$ cat src/rtl/dot_pkg.sv
// Shared definitions for the dot-product engine and its downstream writer.
package dot_pkg;

    localparam int unsigned DEF_DATA_WIDTH   = 8;
    localparam int unsigned DEF_VECTOR_WIDTH = 4;
    localparam int unsigned DEF_ADDR_WIDTH   = 6;

    typedef enum logic [2:0] {
        StIdle    = 3'd0,
        StFetch   = 3'd1,
        StDrain   = 3'd2,
        StWaitWr  = 3'd3,
        StOutput  = 3'd4,
        StDone    = 3'd5
    } state_t;

    // Accumulator width that can hold vw full-width products without overflow.
    function automatic int unsigned result_width(input int unsigned dw, input int unsigned vw);
        return 2 * dw + $clog2(vw);
    endfunction

endpackage

$ cat src/rtl/dp_mac.sv
// Registered unsigned multiply-accumulate with synchronous clear and enable.
module dp_mac #(
    parameter int unsigned DATA_WIDTH   = 8,
    parameter int unsigned RESULT_WIDTH = 18
) (
    input  logic                    clk,
    input  logic                    rst,
    input  logic                    i_clear,
    input  logic                    i_en,
    input  logic [DATA_WIDTH-1:0]   i_a,
    input  logic [DATA_WIDTH-1:0]   i_b,
    output logic [RESULT_WIDTH-1:0] o_acc
);

    localparam int unsigned PROD_WIDTH = 2 * DATA_WIDTH;

    logic [PROD_WIDTH-1:0]   w_prod;
    logic [RESULT_WIDTH-1:0] r_acc;

    assign w_prod = PROD_WIDTH'(i_a) * PROD_WIDTH'(i_b);

    // Clear wins over enable so a new job never inherits a stale sum.
    always_ff @(posedge clk or posedge rst) begin
        if (rst) begin
            r_acc <= '0;
        end else if (i_clear) begin
            r_acc <= '0;
        end else if (i_en) begin
            r_acc <= r_acc + RESULT_WIDTH'(w_prod);
        end
    end

    assign o_acc = r_acc;

endmodule

$ cat src/rtl/dot_product_engine.sv
// Fetches VECTOR_WIDTH operand pairs, accumulates their products and hands
// the sum to the downstream writer with a valid/done pulse pair.
module dot_product_engine
    import dot_pkg::*;
#(
    parameter int unsigned DATA_WIDTH   = DEF_DATA_WIDTH,
    parameter int unsigned VECTOR_WIDTH = DEF_VECTOR_WIDTH,
    parameter int unsigned ADDR_WIDTH   = DEF_ADDR_WIDTH,
    parameter int unsigned RESULT_WIDTH = result_width(DATA_WIDTH, VECTOR_WIDTH)
) (
    input  logic                    clk,
    input  logic                    rst,
    input  logic                    start,
    input  logic [ADDR_WIDTH-1:0]   base_address,
    output logic                    read_en,
    output logic [ADDR_WIDTH-1:0]   read_address,
    input  logic [DATA_WIDTH-1:0]   data_out_a,
    input  logic [DATA_WIDTH-1:0]   data_out_b,
    input  logic                    writer_busy,
    output logic [RESULT_WIDTH-1:0] dot_product_result,
    output logic                    result_valid,
    output logic                    processing_done,
    output logic                    engine_busy,
    output logic [2:0]              result_count
);

    localparam int unsigned IDX_WIDTH = $clog2(VECTOR_WIDTH);
    localparam logic [IDX_WIDTH-1:0] LAST_IDX = IDX_WIDTH'(VECTOR_WIDTH - 1);

    state_t                  r_state;
    state_t                  w_state_next;
    logic [ADDR_WIDTH-1:0]   r_base;
    logic [IDX_WIDTH-1:0]    r_idx;
    logic                    r_rd_valid;
    logic [2:0]              r_count;
    logic                    w_accept;
    logic                    w_fetch;
    logic [ADDR_WIDTH-1:0]   w_addr;

    assign w_accept = (r_state == StIdle) && start;
    assign w_fetch  = (r_state == StFetch);
    // Address wraps naturally at the ADDR_WIDTH boundary.
    assign w_addr   = r_base + ADDR_WIDTH'(r_idx);

    // State register.
    always_ff @(posedge clk or posedge rst) begin
        if (rst) begin
            r_state <= StIdle;
        end else begin
            r_state <= w_state_next;
        end
    end

    // Job setup, element index and the read-data valid delay line.
    always_ff @(posedge clk or posedge rst) begin
        if (rst) begin
            r_base     <= '0;
            r_idx      <= '0;
            r_rd_valid <= 1'b0;
        end else begin
            r_rd_valid <= w_fetch;
            if (w_accept) begin
                r_base <= base_address;
                r_idx  <= '0;
            end else if (w_fetch) begin
                r_idx <= r_idx + 1'b1;
            end
        end
    end

    // Count of issued results, wraps modulo 8.
    always_ff @(posedge clk or posedge rst) begin
        if (rst) begin
            r_count <= '0;
        end else if (r_state == StOutput) begin
            r_count <= r_count + 3'd1;
        end
    end

    // Next-state logic.
    always_comb begin
        w_state_next = r_state;
        unique case (r_state)
            StIdle:   if (start) w_state_next = StFetch;
            StFetch:  if (r_idx == LAST_IDX) w_state_next = StDrain;
            StDrain:  w_state_next = writer_busy ? StWaitWr : StOutput;
            StWaitWr: if (!writer_busy) w_state_next = StOutput;
            StOutput: w_state_next = StDone;
            StDone:   w_state_next = StIdle;
            default:  w_state_next = StIdle;
        endcase
    end

    // Accumulator stays untouched after the drain, so it doubles as the held result.
    dp_mac #(
        .DATA_WIDTH   (DATA_WIDTH),
        .RESULT_WIDTH (RESULT_WIDTH)
    ) u_mac (
        .clk     (clk),
        .rst     (rst),
        .i_clear (w_accept),
        .i_en    (r_rd_valid),
        .i_a     (data_out_a),
        .i_b     (data_out_b),
        .o_acc   (dot_product_result)
    );

    assign read_en         = w_fetch;
    assign read_address    = w_fetch ? w_addr : '0;
    assign result_valid    = (r_state == StOutput);
    assign processing_done = (r_state == StDone);
    assign engine_busy     = (r_state != StIdle);
    assign result_count    = r_count;

endmodule
$ cat config.mk
export PLATFORM = ihp-sg13g2
export DESIGN_NAME = dot_product_engine
export DESIGN_NICKNAME = d
export VERILOG_FILES = /design/src/rtl/dot_pkg.sv /design/src/rtl/dp_mac.sv /design/src/rtl/dot_product_engine.sv
export SDC_FILE = /design/constraint.sdc
export NUM_CORES = 1
export LEC_CHECK = 0
export BUFFER_PORTS_ARGS = -buffer_cell sg13g2_buf_4
export CORE_MARGIN = 20
export CORE_UTILIZATION = 63
export CTS_BUF_LIST = sg13g2_buf_8 sg13g2_buf_16
export CTS_CLUSTER_DIAMETER = 200
export DETAILED_ROUTE_END_ITERATION = 10
export GPL_TIMING_DRIVEN = 0
export PLACE_DENSITY = 0.84
export SETUP_SLACK_MARGIN = 0.2
export SYNTH_ARGS = -nofsm -noshare
export SYNTH_HDL_FRONTEND = slang
export SYNTH_SLANG_ARGS = --single-unit
$ cat constraint.sdc
create_clock -name clk -period 3.7 [get_ports clk]
set_input_delay 0.555 -clock clk [delete_from_list [all_inputs] [get_ports clk]]
set_output_delay 0.555 -clock clk [all_outputs]
set_load 0.005 [all_outputs]
Word level (Yosys, flattened, before mapping):

Index checks and enable logic that the tools add are counted.

* bits of input ports: 26
* flip-flop bits (word level): 33
* word-level logic and storage cells: 36
* output and inout port bits: 31

* add/subtract/negate cells: 4
* equal/unequal tests: 9
* reduce and logical (&&, ||, !) cells: 6
* multiply operators: 1
* mux-type cells: 10

Operators with widths (count)
* 2-to-1 mux 18 bit: 2
* adder 18 x 16 -> 18 bit: 1
* multiplier 8 x 8 -> 16 bit: 1
* case mux 3 bit (5 select lines): 1
* 2-to-1 mux 3 bit: 4
* adder 6 x 2 -> 6 bit: 1
* equality test 3 x 2 -> 1 bit, second input constant: 2
* equality test 3 bit, second input constant: 2
* 2-to-1 mux 6 bit: 1
* 2-to-1 mux 2 bit: 2
* inequality test 2 bit, second input constant: 2
* nonzero test 2 bit: 2
* adder 3 x 1 -> 3 bit, second input constant: 1
* equality test 3 x 1 -> 1 bit, second input constant: 1
* logical NOT 3 bit: 1
* AND reduction 3 bit: 1
* nonzero test 3 bit: 1
* adder 2 x 1 -> 2 bit, second input constant: 1
* equality test 2 bit, second input constant: 1
* inequality test 2 x 1 -> 1 bit, second input constant: 1
* logical AND 1 bit: 1

Depth between registers and ports, before layout:

Gate-level depths: netlist (run 1).

* word-level depth: 4
* mapped depth: 22
* mapped depth without buffers: 17

Modules after synthesis:

From an unflattened synthesis (run 1), not the netlist that was laid out.

* cells, all modules: 752
* area, all modules: 8864.6 µm²

By module, submodules not included
* dp_mac: times used 1, cells an instance 672, area each 7404.0 µm², sequential area each 881.8 µm²
* dot_product_engine: times used 1, cells an instance 80, area each 1460.6 µm², sequential area each 734.8 µm²

Worst setup path before layout (run 1):

OpenSTA, ideal clock, no wires.

* path type: input to register
* start: input port data_out_a[2]
* end: register u_mac.r_acc[15] (netlist: u_mac.o_acc[15])
* data required time: 3578 ps
* arrival: 3075 ps
* stages on the path: 21
* path slack: 503 ps
* library setup time: 122 ps
* path buffers: 4
* path through: buf_8 -> nand2_2 -> xnor2_1 -> xnor2_1 -> xor2_1 -> xor2_1 -> or3_1 -> and4_1 -> and4_1 -> buf_4 -> a221oi_1 -> nor3_2 -> buf_8 -> o21ai_1 -> a221oi_1 -> buf_4 -> o21ai_1 -> a21o_2 -> and4_1 -> nor3_2 -> mux2_1

* longest elaborated chain between the ends: 4

RTL lines
* start: declaration: line dot_product_engine.sv:17 `input logic [DATA_WIDTH-1:0] data_out_a,`
* multiplier 8 x 8 -> 16 bit: line dp_mac.sv:20 `assign w_prod = PROD_WIDTH'(i_a) * PROD_WIDTH'(i_b);`
* adder 18 x 16 -> 18 bit: line dp_mac.sv:29 `r_acc <= r_acc + RESULT_WIDTH'(w_prod);`
* 2-to-1 mux 18 bit: line dp_mac.sv:28 `end else if (i_en) begin`
* 2-to-1 mux 18 bit: line dp_mac.sv:26 `end else if (i_clear) begin`
* end signal: assignment: line dp_mac.sv:29
* end: declaration: line dp_mac.sv:18 `logic [RESULT_WIDTH-1:0] r_acc;`

No other way between the ends. The select of a mux whose other input is x is not followed.
A chain may end at the register's enable or synchronous reset.

Final worst setup path (run 1):

* start: input port data_out_a[5]
* end: register u_mac.r_acc[12] (netlist: u_mac.o_acc[12])

The elaborated chain is that of the path after synthesis.

==> results.yml, run 1 <==
clocking:
  clock_sinks: 33
  tritoncts: "built"
  worst_setup_hold_path_clk_slew_ns: 0.03
  cts_root_buf: "sg13g2_buf_8"
  cts_hold_buf: 0
  clock_tree.htree_level_count: 3
  max-clock-path-buffers: 2
  tritoncts.num_buffers: 9
  worstSkewPairLatency_ns: 0.17
yosys:
  syn_area_per_cell_um2: 12.12
  seq_area_frac_synth_pct: 17.25
  netlist_instances: 773
  post_synth_num_cell_types: 35
  syn_nets: 799
  post_synth_instance_area_mm2: 0.009371
  synth_seq_cells: 33
  yosys_warnings: 1
power:
  power.ir.vdd_worst_mv: 9.313
  cell_internal_power_mw: 2.279
  power.static_leakage_nw: 283.3
  power.share.switching_pct: 43.00
  pwr-share-clk_pct: 7.4
  seqPwrFrac_pct: 21.3
  combinationalPowerShare_pct: 71.4
  power-per-cell-area_mw_per_mm2: 359.0
  switchingPower_mw: 1.720
setup_path:
  startpoint_type: "primary input"
  timing.rr.start: "u_mac.o_acc[1]$_DFFE_PP0P_"
  setup.reg_to_reg.worst_slack_ns: 0.65
  cp.arrival_ns: 3.40
  cp_data_required_time_ns: 3.72
  reg2reg_to: "u_mac.o_acc[14]$_DFFE_PP0P_"
  worstSetupEndpointType: "flip-flop"
  path_max_fanout: 8
  reg2reg_depth: 23
  worstSetupPathType: "primary input to flip-flop"
die:
  well_tap_count: 0
  die_area_mm2: 0.02623
  num_io_pins: 57
  die-width_um: 162.0
  rows: 31
  core-area_mm2: 0.01423
  initial_utilization_pct: 65.85
  dieHeight_um: 162.0
sta:
  worst-slew-pin-transition_ns: 0.3056
  report.final.hold_viol_count: 0
  timing.clock.skew_ns: 0.004193
  finalHoldWorstSlack_ns: 0.2982
  final_period_minus_worst_setup_slack_ns: 3.374
  drv_fanout: 0
  grt_setup_unrepaired: "no"
  fin_setup_tns_ns: 0
  slew-limit-headroom_pct: 87.81
  min_period_over_period_pct: 91.20
  report.final.slew_viol_count: 0
  setup_viol: 0
  fmax_mhz: 296.3
hold_path:
  hold_path_startpoint: "result_count[1]$_DFFE_PP0P_"
  min_path_cells: 1
  hold_path_class: "flip-flop to flip-flop"
  hold_path_end: "result_count[1]$_DFFE_PP0P_"
detailed_routing:
  iteration_0_drc_count_of_the_detailed_router: 577
  drt.antenna.violating_nets: 0
  routed_wirelength_mm: 22.05
  routed-via-count: 5932
  metal2_length_mm: 11.88
  metal4_wirelength_mm: 1.556
  viasPerCell: 6.441
  post_drt_wl_per_cell_um: 23.94
  detailroute.wirelength.metal3_mm: 8.550
  route.detailed.drc: 0
  routed.top_layer: "Metal5"
  firstDrtPassIters: 5
placed_design:
  gpl.final_weighted_congestion: 0.5045
  dp_hpwl_mm: 17.20
  io_buffer_count: 44
cells_and_area:
  areaGrowthSynthToFinish_pct: 18.86
  final.fill_count: 622
  layout.nets: 942
  finish.utilization_pct: 78.27
  drive_above_1_share_pct: 14.44
  antenna_cells_inserted: 0
global_routing:
  antenna_found_initial: 0
  grt_first_pass_wirelength_mm: 34.01
  global_route.overflow_total: 0
  first_global_vias: 5312
  largest_net_degree_at_the_start_of_global_routing: 9
  total_routing_resource_utilization_after_global_routing_pct: 10.90
job:
  timing.max_cap.violations: 0
outcome:
  status: "complete, no violations"
## power groups by stage
| stage | Clock [mW] | Sequential, mW | Combinational, mW |
|---|---|---|---|
| 2_1_floorplan | 0 | 0.821 | 1.93 |
| 3_3_place_gp | 0 | 0.846 | 2.42 |
| 3_5_place_dp | 0 | 0.851 | 2.58 |
| 4_1_cts | 0.296 | 0.849 | 2.66 |
| 5_1_grt | 0.317 | 0.861 | 3.09 |
| 6_report | 0.295 | 0.851 | 2.85 |
## per-layer routing
metal | vias to the layer above | track usage, %
Metal5 | - | 0
Metal4 | 10 | 0.3655
Metal3 | 333 | 15.39
Metal2 | 2700 | 29.64
Metal1 | 2889 | -
## final cells by class
type / count / area (um2) / share of cell area (%)
clock inverter: 7 / 38.10 / 0.3421
multi-input combinational: 645 / 6695 / 60.11
sequential: 33 / 1617 / 14.51
inverter: 37 / 201.4 / 1.808
buffer: 58 / 930.8 / 8.356
timing repair buffer: 132 / 1444 / 12.97
clock buffer: 9 / 212.3 / 1.906
## layout by cell type (no fill, tap or decap)
cell	count
sg13g2_a21o_1	10
sg13g2_a21o_2	1
sg13g2_a21oi_1	44
sg13g2_a21oi_2	7
sg13g2_a221oi_1	15
sg13g2_a22oi_1	16
sg13g2_and2_1	25
sg13g2_and2_2	1
sg13g2_and3_1	2
sg13g2_and4_1	4
sg13g2_buf_1	87
sg13g2_buf_16	6
sg13g2_buf_2	20
sg13g2_buf_4	58
sg13g2_buf_8	28
sg13g2_dfrbpq_1	33
sg13g2_inv_1	44
sg13g2_mux2_1	11
sg13g2_nand2_1	94
sg13g2_nand2_2	7
sg13g2_nand2b_1	16
sg13g2_nand3_1	19
sg13g2_nand3b_1	4
sg13g2_nand4_1	17
sg13g2_nor2_1	85
sg13g2_nor2b_1	16
sg13g2_nor2b_2	2
sg13g2_nor3_1	13
sg13g2_nor3_2	2
sg13g2_nor4_1	2
sg13g2_nor4_2	1
sg13g2_o21ai_1	74
sg13g2_or2_1	18
sg13g2_or3_1	3
sg13g2_xnor2_1	105
sg13g2_xor2_1	31
## flip-flops by register name (all words and copies together), names as in the netlist
register	flops
u_mac.o_acc	18
r_rd_valid	1
r_idx	2
r_base	6
result_count	3
r_state	3
## worst max path at each step
| stage | start | endpoint | slack [ns] | cells past startpoint |
|---|---|---|---|---|
| floorplan | data_out_a[2] | u_mac.o_acc[15]$_DFFE_PP0P_ | 0.50 | 21 |
| global placement | data_out_b[3] | u_mac.o_acc[15]$_DFFE_PP0P_ | 0.26 | 21 |
| detailed placement | data_out_a[1] | u_mac.o_acc[14]$_DFFE_PP0P_ | -0.42 | 25 |
| CTS | data_out_a[1] | u_mac.o_acc[14]$_DFFE_PP0P_ | 0.20 | 24 |
| global route | data_out_a[5] | u_mac.o_acc[15]$_DFFE_PP0P_ | 0.17 | 26 |
| finish | data_out_a[5] | u_mac.o_acc[12]$_DFFE_PP0P_ | 0.33 | 24 |
## timing repair
item | 4_1_cts | 5_1_grt
hold endpoints to repair | 0 | 0
setup buffers | 15 | 36
endpoints found under the setup margin | 9 | 7
pin swaps | 12 | 48
gates resized for setup | 9 | 41
## cells in the mapped netlist
cell | count | share of area [%]
sg13g2_buf_4 | 9 | 1.4
sg13g2_nand2_1 | 96 | 7.4
sg13g2_and2_1 | 26 | 2.5
sg13g2_inv_1 | 37 | 2.1
sg13g2_a221oi_1 | 15 | 2.3
sg13g2_nor2b_2 | 1 | 0.14
sg13g2_nand4_1 | 17 | 2.0
sg13g2_a21oi_1 | 47 | 4.6
sg13g2_mux2_1 | 11 | 2.1
sg13g2_a21oi_2 | 4 | 0.62
sg13g2_a21o_2 | 1 | 0.15
sg13g2_or2_1 | 18 | 1.7
sg13g2_dfrbpq_1 | 33 | 17
sg13g2_nand2b_1 | 16 | 1.5
sg13g2_and4_1 | 4 | 0.62
sg13g2_buf_16 | 6 | 2.9
sg13g2_xor2_1 | 31 | 4.8
sg13g2_nor3_1 | 13 | 1.3
sg13g2_buf_2 | 5 | 0.48
sg13g2_a22oi_1 | 16 | 1.9
sg13g2_nor3_2 | 2 | 0.35
sg13g2_nand3_1 | 19 | 1.8
sg13g2_nand2_2 | 5 | 0.58
sg13g2_buf_1 | 28 | 2.2
sg13g2_nor4_2 | 1 | 0.23
sg13g2_nor2_1 | 85 | 6.6
sg13g2_nor2b_1 | 17 | 1.6
sg13g2_o21ai_1 | 74 | 7.2
sg13g2_or3_1 | 3 | 0.41
sg13g2_nor4_1 | 2 | 0.23
sg13g2_nand3b_1 | 4 | 0.54
sg13g2_buf_8 | 10 | 2.5
sg13g2_xnor2_1 | 105 | 16
sg13g2_and3_1 | 2 | 0.27
sg13g2_a21o_1 | 10 | 1.4
## stage by stage
| step | instance area, um2 | setup slack (ns) | instances | total power [mW] |
|---|---|---|---|---|
| final | 11140 | 0.3256 | 921 | 3.999 |
| after detailed placement | 10280 | -0.4186 | 854 | 3.426 |
| after global placement | 10010 | 0.2637 | 817 | 3.262 |
| after floorplan | 9371 | 0.5027 | 773 | 2.750 |
| after global routing | 11140 | 0.1656 | 921 | 4.266 |
| after CTS | 10670 | 0.2017 | 885 | 3.806 |
## critical path: stages
cell and delay [ns]:
sg13g2_buf_4 0.08, sg13g2_buf_8 0.08, sg13g2_buf_2 0.14, sg13g2_nand2_2 0.09
sg13g2_xor2_1 0.12, sg13g2_xnor2_1 0.15, sg13g2_nor2_1 0.08, sg13g2_o21ai_1 0.16
sg13g2_xnor2_1 0.13, sg13g2_xor2_1 0.17, sg13g2_xnor2_1 0.14, sg13g2_xnor2_1 0.12
sg13g2_buf_4 0.12, sg13g2_buf_2 0.11, sg13g2_nor4_1 0.07, sg13g2_nor4_2 0.22
sg13g2_buf_2 0.15, sg13g2_buf_1 0.09, sg13g2_nand4_1 0.12, sg13g2_a21o_1 0.14
sg13g2_nand3_1 0.06, sg13g2_buf_1 0.09, sg13g2_xor2_1 0.07, sg13g2_a221oi_1 0.14
## cells by family (layout without fill, tap and decap cells)
kind of cell	count (synthesis)	after routing	synth area share, %
AND/OR/NAND/NOR	331	331	29.91
AO/OA/AOI/OAI	167	167	18.02
XOR/XNOR	136	136	21.07
buffers and inverters	95	243	11.62
flip-flops	33	33	17.25
multiplexers	11	11	2.130
No activity file was read; power rests on OpenSTA's default activity.
==> inputs of run 2 (changes only) <==
--- a/config.mk
+++ b/config.mk
@@ -12,6 +12,7 @@
 export CTS_CLUSTER_DIAMETER = 200
 export DETAILED_ROUTE_END_ITERATION = 10
 export GPL_TIMING_DRIVEN = 0
+export MAX_ROUTING_LAYER = Metal4
 export PLACE_DENSITY = 0.84
 export SETUP_SLACK_MARGIN = 0.2
 export SYNTH_ARGS = -nofsm -noshare
==> results.yml, run 2 (same netlist as run 1, synthesis figures left out) <==
outcome:
  status: "complete, no violations"
sta:
  layout_setup_ws_ns: 0.2921
  slew-limit-headroom_pct: 88.18
  fmax_mhz: 293.4
  setup_viol: 0
  final_period_minus_worst_setup_slack_ns: 3.408
  report.final.slew_viol_count: 0
  grt_setup_unrepaired: "no"
  min_period_over_period_pct: 92.11
  worst-slew-pin-transition_ns: 0.2964
  timing.clock.skew_ns: 0.003786
  report.final.hold_viol_count: 0
  drv_fanout: 0
  finalHoldWorstSlack_ns: 0.3013
setup_path:
  startpoint_type: "primary input"
  worstSetupEndpointType: "flip-flop"
  critical_path_cell_count: 24
  crit_slowest_cell: "sg13g2_xnor2_1"
  highest_cell_delay_on_the_worst_timing_path_ns: 0.23
  cp.buffers_inverters: 8
  critical_path_cell_by_cell: "buf_4 > buf_8 > buf_2 > nand2_2 > xnor2_1 > xnor2_1 > buf_1 > nor2_1 > o21ai_1 > and4_1 > and4_1 > buf_4 > a221oi_1 > nor3_2 > buf_8 > buf_4 > a21oi_2 > a221oi_1 > buf_4 > a21o_1 > nand3_1 > o21ai_1 > mux2_1 > a21oi_2"
  timing.critical_path.max_delay_family: "buffers and inverters"
  crit_top_cell: "sg13g2_buf_4"
  path_max_fanout: 8
  worstSetupPathType: "primary input to flip-flop"
  cp.arrival_ns: 3.45
  reg2reg_depth: 23
  cp_data_required_time_ns: 3.74
global_routing:
  grt_first_pass_wirelength_mm: 34.11
  antenna_found_initial: 0
  top_usage_layer: "Metal2"
  largest_net_degree_at_the_start_of_global_routing: 9
  first_global_vias: 5335
  total_routing_resource_utilization_after_global_routing_pct: 15.16
  metal2_usage_pct: 29.67
  global_route.overflow_total: 0
  global_route.usage.metal3_pct: 15.36
  grtUsagemetal4_pct: 0.3829
power:
  switchingPower_mw: 1.715
  combinationalPowerShare_pct: 71.4
  power-per-cell-area_mw_per_mm2: 358.5
  power.share.switching_pct: 42.95
  seqPwrFrac_pct: 21.3
  power.ir.vdd_worst_mv: 9.351
  cell_internal_power_mw: 2.277
  pwr-share-clk_pct: 7.3
  report.power.total_mw: 3.992
  power.static_leakage_nw: 282.8
cells_and_area:
  areaGrowthSynthToFinish_pct: 18.84
  layout.nets: 942
  layout.cells.most_common: "sg13g2_xnor2_1"
  largest_reg_flops: 18
  final.fill_count: 626
  layout_common_cells: "sg13g2_xnor2_1 (105), sg13g2_nand2_1 (94), sg13g2_buf_1 (88)"
  postLayoutCellArea_mm2: 0.01114
  finish.utilization_pct: 78.26
  drive_above_1_share_pct: 14.33
  antenna_cells_inserted: 0
clocking:
  tritoncts.num_buffers: 9
  cts_root_buf: "sg13g2_buf_8"
  worstSkewPairLatency_ns: 0.17
  tritoncts: "built"
  clock_tree.htree_level_count: 3
  max-clock-path-buffers: 2
  clock_sinks: 33
  cts_hold_buf: 0
  worst_setup_hold_path_clk_slew_ns: 0.03
job:
  timing.max_cap.violations: 0
die:
  initial_utilization_pct: 65.85
  die-width_um: 162.0
  core-area_mm2: 0.01423
  well_tap_count: 0
  rows: 31
  dieHeight_um: 162.0
  die_area_mm2: 0.02623
  num_io_pins: 57
detailed_routing:
  viasPerCell: 6.391
  post_drt_wl_per_cell_um: 23.93
  drt.antenna.violating_nets: 0
  routed-via-count: 5886
  firstDrtPassIters: 5
  route.detailed.drc: 0
  routed_wirelength_mm: 22.04
  iteration_0_drc_count_of_the_detailed_router: 592
placed_design:
  dp_worst_setup_slack_ns: -0.4186
  io_buffer_count: 44
  cell_area_after_placement_mm2: 0.01028
  gpl.final_weighted_congestion: 0.6245
  dp_hpwl_mm: 17.20
hold_path:
  hold_path_class: "flip-flop to flip-flop"
  min_path_cells: 1
run 2: worst paths after layout:
path                                          endpoint                         from  slack (ns)
min in group asynchronous   u_mac.o_acc[6]$_DFFE_PP0P_                          rst        0.88
max                        u_mac.o_acc[14]$_DFFE_PP0P_                data_out_a[5]        0.29
min reg2reg                result_count[1]$_DFFE_PP0P_  result_count[1]$_DFFE_PP0P_        0.30
min                        result_count[1]$_DFFE_PP0P_  result_count[1]$_DFFE_PP0P_        0.30
max reg2reg                u_mac.o_acc[14]$_DFFE_PP0P_   u_mac.o_acc[1]$_DFFE_PP0P_        0.64
max in group asynchronous       r_state[0]$_DFFE_PP0P_                          rst        2.43
run 2: cell type report:
class	instances	area, um2	area share, %
clock buffer	9	212.3	1.906
multi-input combinational	645	6695	60.12
sequential	33	1617	14.52
buffer	58	930.8	8.358
inverter	37	201.4	1.808
clock inverter	7	38.10	0.3421
timing repair buffer	132	1442	12.95
run 2: per-stage QoR:
step	setup TNS, ns	cells
floorplan	0	773
global placement	0	817
detailed placement	-2.288	854
CTS	0	885
global route	0	921
finish	0	921
run 2: power by group through the flow:
| stage | Clock (mW) | Combinational [mW] | Sequential, mW |
|---|---|---|---|
| 2_1_floorplan | 0 | 1.93 | 0.821 |
| 3_3_place_gp | 0 | 2.42 | 0.846 |
| 3_5_place_dp | 0 | 2.58 | 0.851 |
| 4_1_cts | 0.296 | 2.66 | 0.849 |
| 5_1_grt | 0.315 | 3.09 | 0.862 |
| 6_report | 0.293 | 2.85 | 0.851 |
run 2: what timing repair did:
| item | in CTS | in global routing |
|---|---|---|
| cloned | 0 | 0 |
| setup endpoints to repair | 9 | 7 |
| setup buffers | 15 | 36 |
| resized for setup | 9 | 41 |
| pin swaps | 12 | 49 |
run 2: layer usage:
layer,vias up,wire (um)
Metal4,0,1582
Metal5,-,0
Metal1,2889,-
Metal3,308,8550
Metal2,2689,11900
==> inputs of run 3 (changes only) <==
--- a/config.mk
+++ b/config.mk
@@ -5,9 +5,10 @@
 export SDC_FILE = /design/constraint.sdc
 export NUM_CORES = 1
 export LEC_CHECK = 0
+export ABC_AREA = 1
 export BUFFER_PORTS_ARGS = -buffer_cell sg13g2_buf_4
 export CORE_MARGIN = 20
-export CORE_UTILIZATION = 63
+export CORE_UTILIZATION = 62
 export CTS_BUF_LIST = sg13g2_buf_8 sg13g2_buf_16
 export CTS_CLUSTER_DIAMETER = 200
 export DETAILED_ROUTE_END_ITERATION = 10
==> results.yml, run 3 <==
clocking:
  cts_root_buf: "sg13g2_buf_8"
  worst_setup_hold_path_clk_slew_ns: 0.03
  tritoncts.num_buffers: 9
  cts-resized-gates: 0
  cts_setup_buffers: 0
  worstSkewPairLatency_ns: 0.17
  cts_hold_buf: 0
  max-clock-path-buffers: 2
  clock_sinks: 33
  tritoncts: "built"
  clock_tree.htree_level_count: 3
cells_and_area:
  drive_above_1_share_pct: 11.64
  largest_reg_flops: 18
  layout_common_cells: "sg13g2_nand2_1 (176), sg13g2_inv_1 (115), sg13g2_nor2_1 (69)"
  layout.cells.most_common: "sg13g2_nand2_1"
  final.fill_count: 656
  antenna_cells_inserted: 0
  layout.nets: 820
  areaGrowthSynthToFinish_pct: 11.13
sta:
  setup_viol: 0
  final_period_minus_worst_setup_slack_ns: 2.956
  slew-limit-headroom_pct: 79.75
  layout_setup_ws_ns: 0.7439
  grt_setup_unrepaired: "no"
  drv_fanout: 0
  report.final.hold_viol_count: 0
  finalHoldWorstSlack_ns: 0.2888
  min_period_over_period_pct: 79.89
  fmax_mhz: 338.3
  worst-slew-pin-transition_ns: 0.5078
  fin_setup_tns_ns: 0
  timing.clock.skew_ns: 0.005828
  report.final.slew_viol_count: 0
power:
  switchingPower_mw: 1.176
  pwr-share-clk_pct: 10.6
  cell_internal_power_mw: 1.673
  combinationalPowerShare_pct: 61.1
  power.share.switching_pct: 41.27
  power.ir.vdd_worst_mv: 5.923
  power.static_leakage_nw: 270.6
  seqPwrFrac_pct: 28.3
  power-per-cell-area_mw_per_mm2: 321.1
yosys:
  syn_nets: 761
  synth_seq_cells: 33
  yosys_warnings: 1
  netlist_instances: 735
  synth.most_common_cell: "sg13g2_nand2_1"
  syn_area_per_cell_um2: 10.86
  post-synth-top-area-cell: "sg13g2_dfrbpq_1"
  postSynth.topFlopCell: "sg13g2_dfrbpq_1"
  seq_area_frac_synth_pct: 20.25
  post_synth_instance_area_mm2: 0.007985
  synth_top_area_share_pct: 20.25
  synth_common_cells: "sg13g2_nand2_1 (176), sg13g2_inv_1 (108), sg13g2_nor2_1 (69)"
  post_synth_num_cell_types: 29
  synth.top_cells.by_area: "sg13g2_dfrbpq_1 (20%), sg13g2_nand2_1 (16%), sg13g2_xnor2_1 (10%)"
detailed_routing:
  route.detailed.drc: 0
  firstDrtPassIters: 5
  drt.antenna.violating_nets: 0
  routed_wirelength_mm: 15.93
  routed-via-count: 4655
  iteration_0_drc_count_of_the_detailed_router: 199
  post_drt_wl_per_cell_um: 19.94
  viasPerCell: 5.826
hold_path:
  hold_path_startpoint: "result_count[2]$_DFFE_PP0P_"
  hold_path_class: "flip-flop to flip-flop"
  hold_path_end: "result_count[2]$_DFFE_PP0P_"
  min_path_cells: 1
setup_path:
  worstSetupPathType: "primary input to flip-flop"
  startpoint_type: "primary input"
  reg2reg_to: "u_mac.o_acc[16]$_DFFE_PP0P_"
  cp_data_required_time_ns: 3.75
  reg2reg_depth: 22
  timing.rr.start: "u_mac.o_acc[1]$_DFFE_PP0P_"
  worstSetupEndpointType: "flip-flop"
  path_max_fanout: 8
  cp.arrival_ns: 3.00
  setup.reg_to_reg.worst_slack_ns: 1.14
global_routing:
  grt_first_pass_wirelength_mm: 25.57
  global_route.overflow_total: 0
  largest_net_degree_at_the_start_of_global_routing: 9
  antenna_found_initial: 0
  first_global_vias: 4369
  total_routing_resource_utilization_after_global_routing_pct: 12.75
placed_design:
  dp_worst_setup_slack_ns: 0.6252
  gpl.final_weighted_congestion: 0.6696
  dp_hpwl_mm: 12.97
  io_buffer_count: 40
die:
  dieHeight_um: 153.5
  well_tap_count: 0
  die_area_mm2: 0.02356
  rows: 29
  initial_utilization_pct: 64.30
  num_io_pins: 57
  core-area_mm2: 0.01242
  die-width_um: 153.5
job:
  timing.max_cap.violations: 0
outcome:
  status: "complete, no violations"
==> run 3: changes by cell type after synthesis, moves of 16 or more <==
cell	before	now
sg13g2_nor2_1	85	69
sg13g2_o21ai_1	74	35
sg13g2_nand2_1	96	176
sg13g2_nand4_1	17	1
sg13g2_nand3_1	19	60
sg13g2_or2_1	18	0
sg13g2_inv_1	37	108
sg13g2_and2_1	26	9
sg13g2_xnor2_1	105	55
sg13g2_buf_1	28	2
==> run 3: layer usage <==
metal	routed length, um	global-route usage (%)	share of wire (%)
Metal2	8283	23.22	52
Metal3	6746	14.27	42
Metal4	903	0.2913	5.7
Metal5	0	-	0
==> run 3: how the worst max path moves through the flow <==
| stage | start | end | slack (ns) |
|---|---|---|---|
| after floorplan | data_out_b[7] | u_mac.o_acc[17]$_DFFE_PP0P_ | 1.03 |
| after global placement | data_out_b[0] | u_mac.o_acc[16]$_DFFE_PP0P_ | 0.78 |
| after detailed placement | data_out_b[0] | u_mac.o_acc[17]$_DFFE_PP0P_ | 0.63 |
| after CTS | data_out_b[0] | u_mac.o_acc[17]$_DFFE_PP0P_ | 0.80 |
| after global routing | data_out_b[0] | u_mac.o_acc[16]$_DFFE_PP0P_ | 0.47 |
| final | data_out_b[0] | u_mac.o_acc[16]$_DFFE_PP0P_ | 0.74 |
==> run 3: layout make-up <==
class / count / area, um2 / share of cell area, %
clock buffer: 9 / 212.3 / 2.392
buffer: 19 / 384.7 / 4.334
multi-input combinational: 572 / 5374 / 60.56
timing repair buffer: 48 / 638.7 / 7.197
inverter: 111 / 609.6 / 6.870
sequential: 33 / 1617 / 18.22
clock inverter: 7 / 38.10 / 0.4294
==> run 3: logic make-up after synthesis <==
logic type	share of synthesized area [%]
AO/OA/AOI/OAI	10.81
XOR/XNOR	15.09
buffers and inverters	12.45
flip-flops	20.25
multiplexers	1.136
AND/OR/NAND/NOR	40.26
==> run 3: worst max-delay path, cell delays in order <==
cell and delay [ns]:
sg13g2_buf_8 0.07, sg13g2_nand2_1 0.07, sg13g2_xnor2_1 0.13, sg13g2_xnor2_1 0.17
sg13g2_nand2_1 0.11, sg13g2_nand3b_1 0.09, sg13g2_nand3_1 0.17, sg13g2_o21ai_1 0.24
sg13g2_a21oi_2 0.12, sg13g2_nor2_2 0.12, sg13g2_a21oi_2 0.11, sg13g2_o21ai_1 0.15
sg13g2_nand2_2 0.08, sg13g2_nand2_2 0.05, sg13g2_nand2_2 0.09, sg13g2_nand2_2 0.05
sg13g2_nand2_2 0.05, sg13g2_nand2_1 0.05, sg13g2_nand3_1 0.11, sg13g2_nand2_2 0.06
sg13g2_nand4_1 0.15, sg13g2_nand2_1 0.07, sg13g2_nand2_1 0.05, sg13g2_nand3_1 0.04
sg13g2_nand2_1 0.06
==> run 3: power by group through the flow <==
| stage | clock network [mW] | registers, mW | logic [mW] |
|---|---|---|---|
| after CTS | 0.308 | 0.806 | 1.73 |
| after detailed placement | 0 | 0.809 | 1.73 |
| after global placement | 0 | 0.801 | 1.63 |
| final | 0.303 | 0.806 | 1.74 |
| after global routing | 0.323 | 0.821 | 1.94 |
| after floorplan | 0 | 0.787 | 1.29 |
==> run 3: through the flow <==
step / utilization, % / cell area (um2) / power [mW] / instances
2_1_floorplan: - / 7985 / 2.076 / 735
3_3_place_gp: 68.98 / 8566 / 2.433 / 775
3_5_place_dp: 69.45 / 8624 / 2.536 / 783
4_1_cts: 71.46 / 8874 / 2.848 / 799
5_1_grt: 71.46 / 8874 / 3.080 / 799
6_report: 71.46 / 8874 / 2.850 / 799
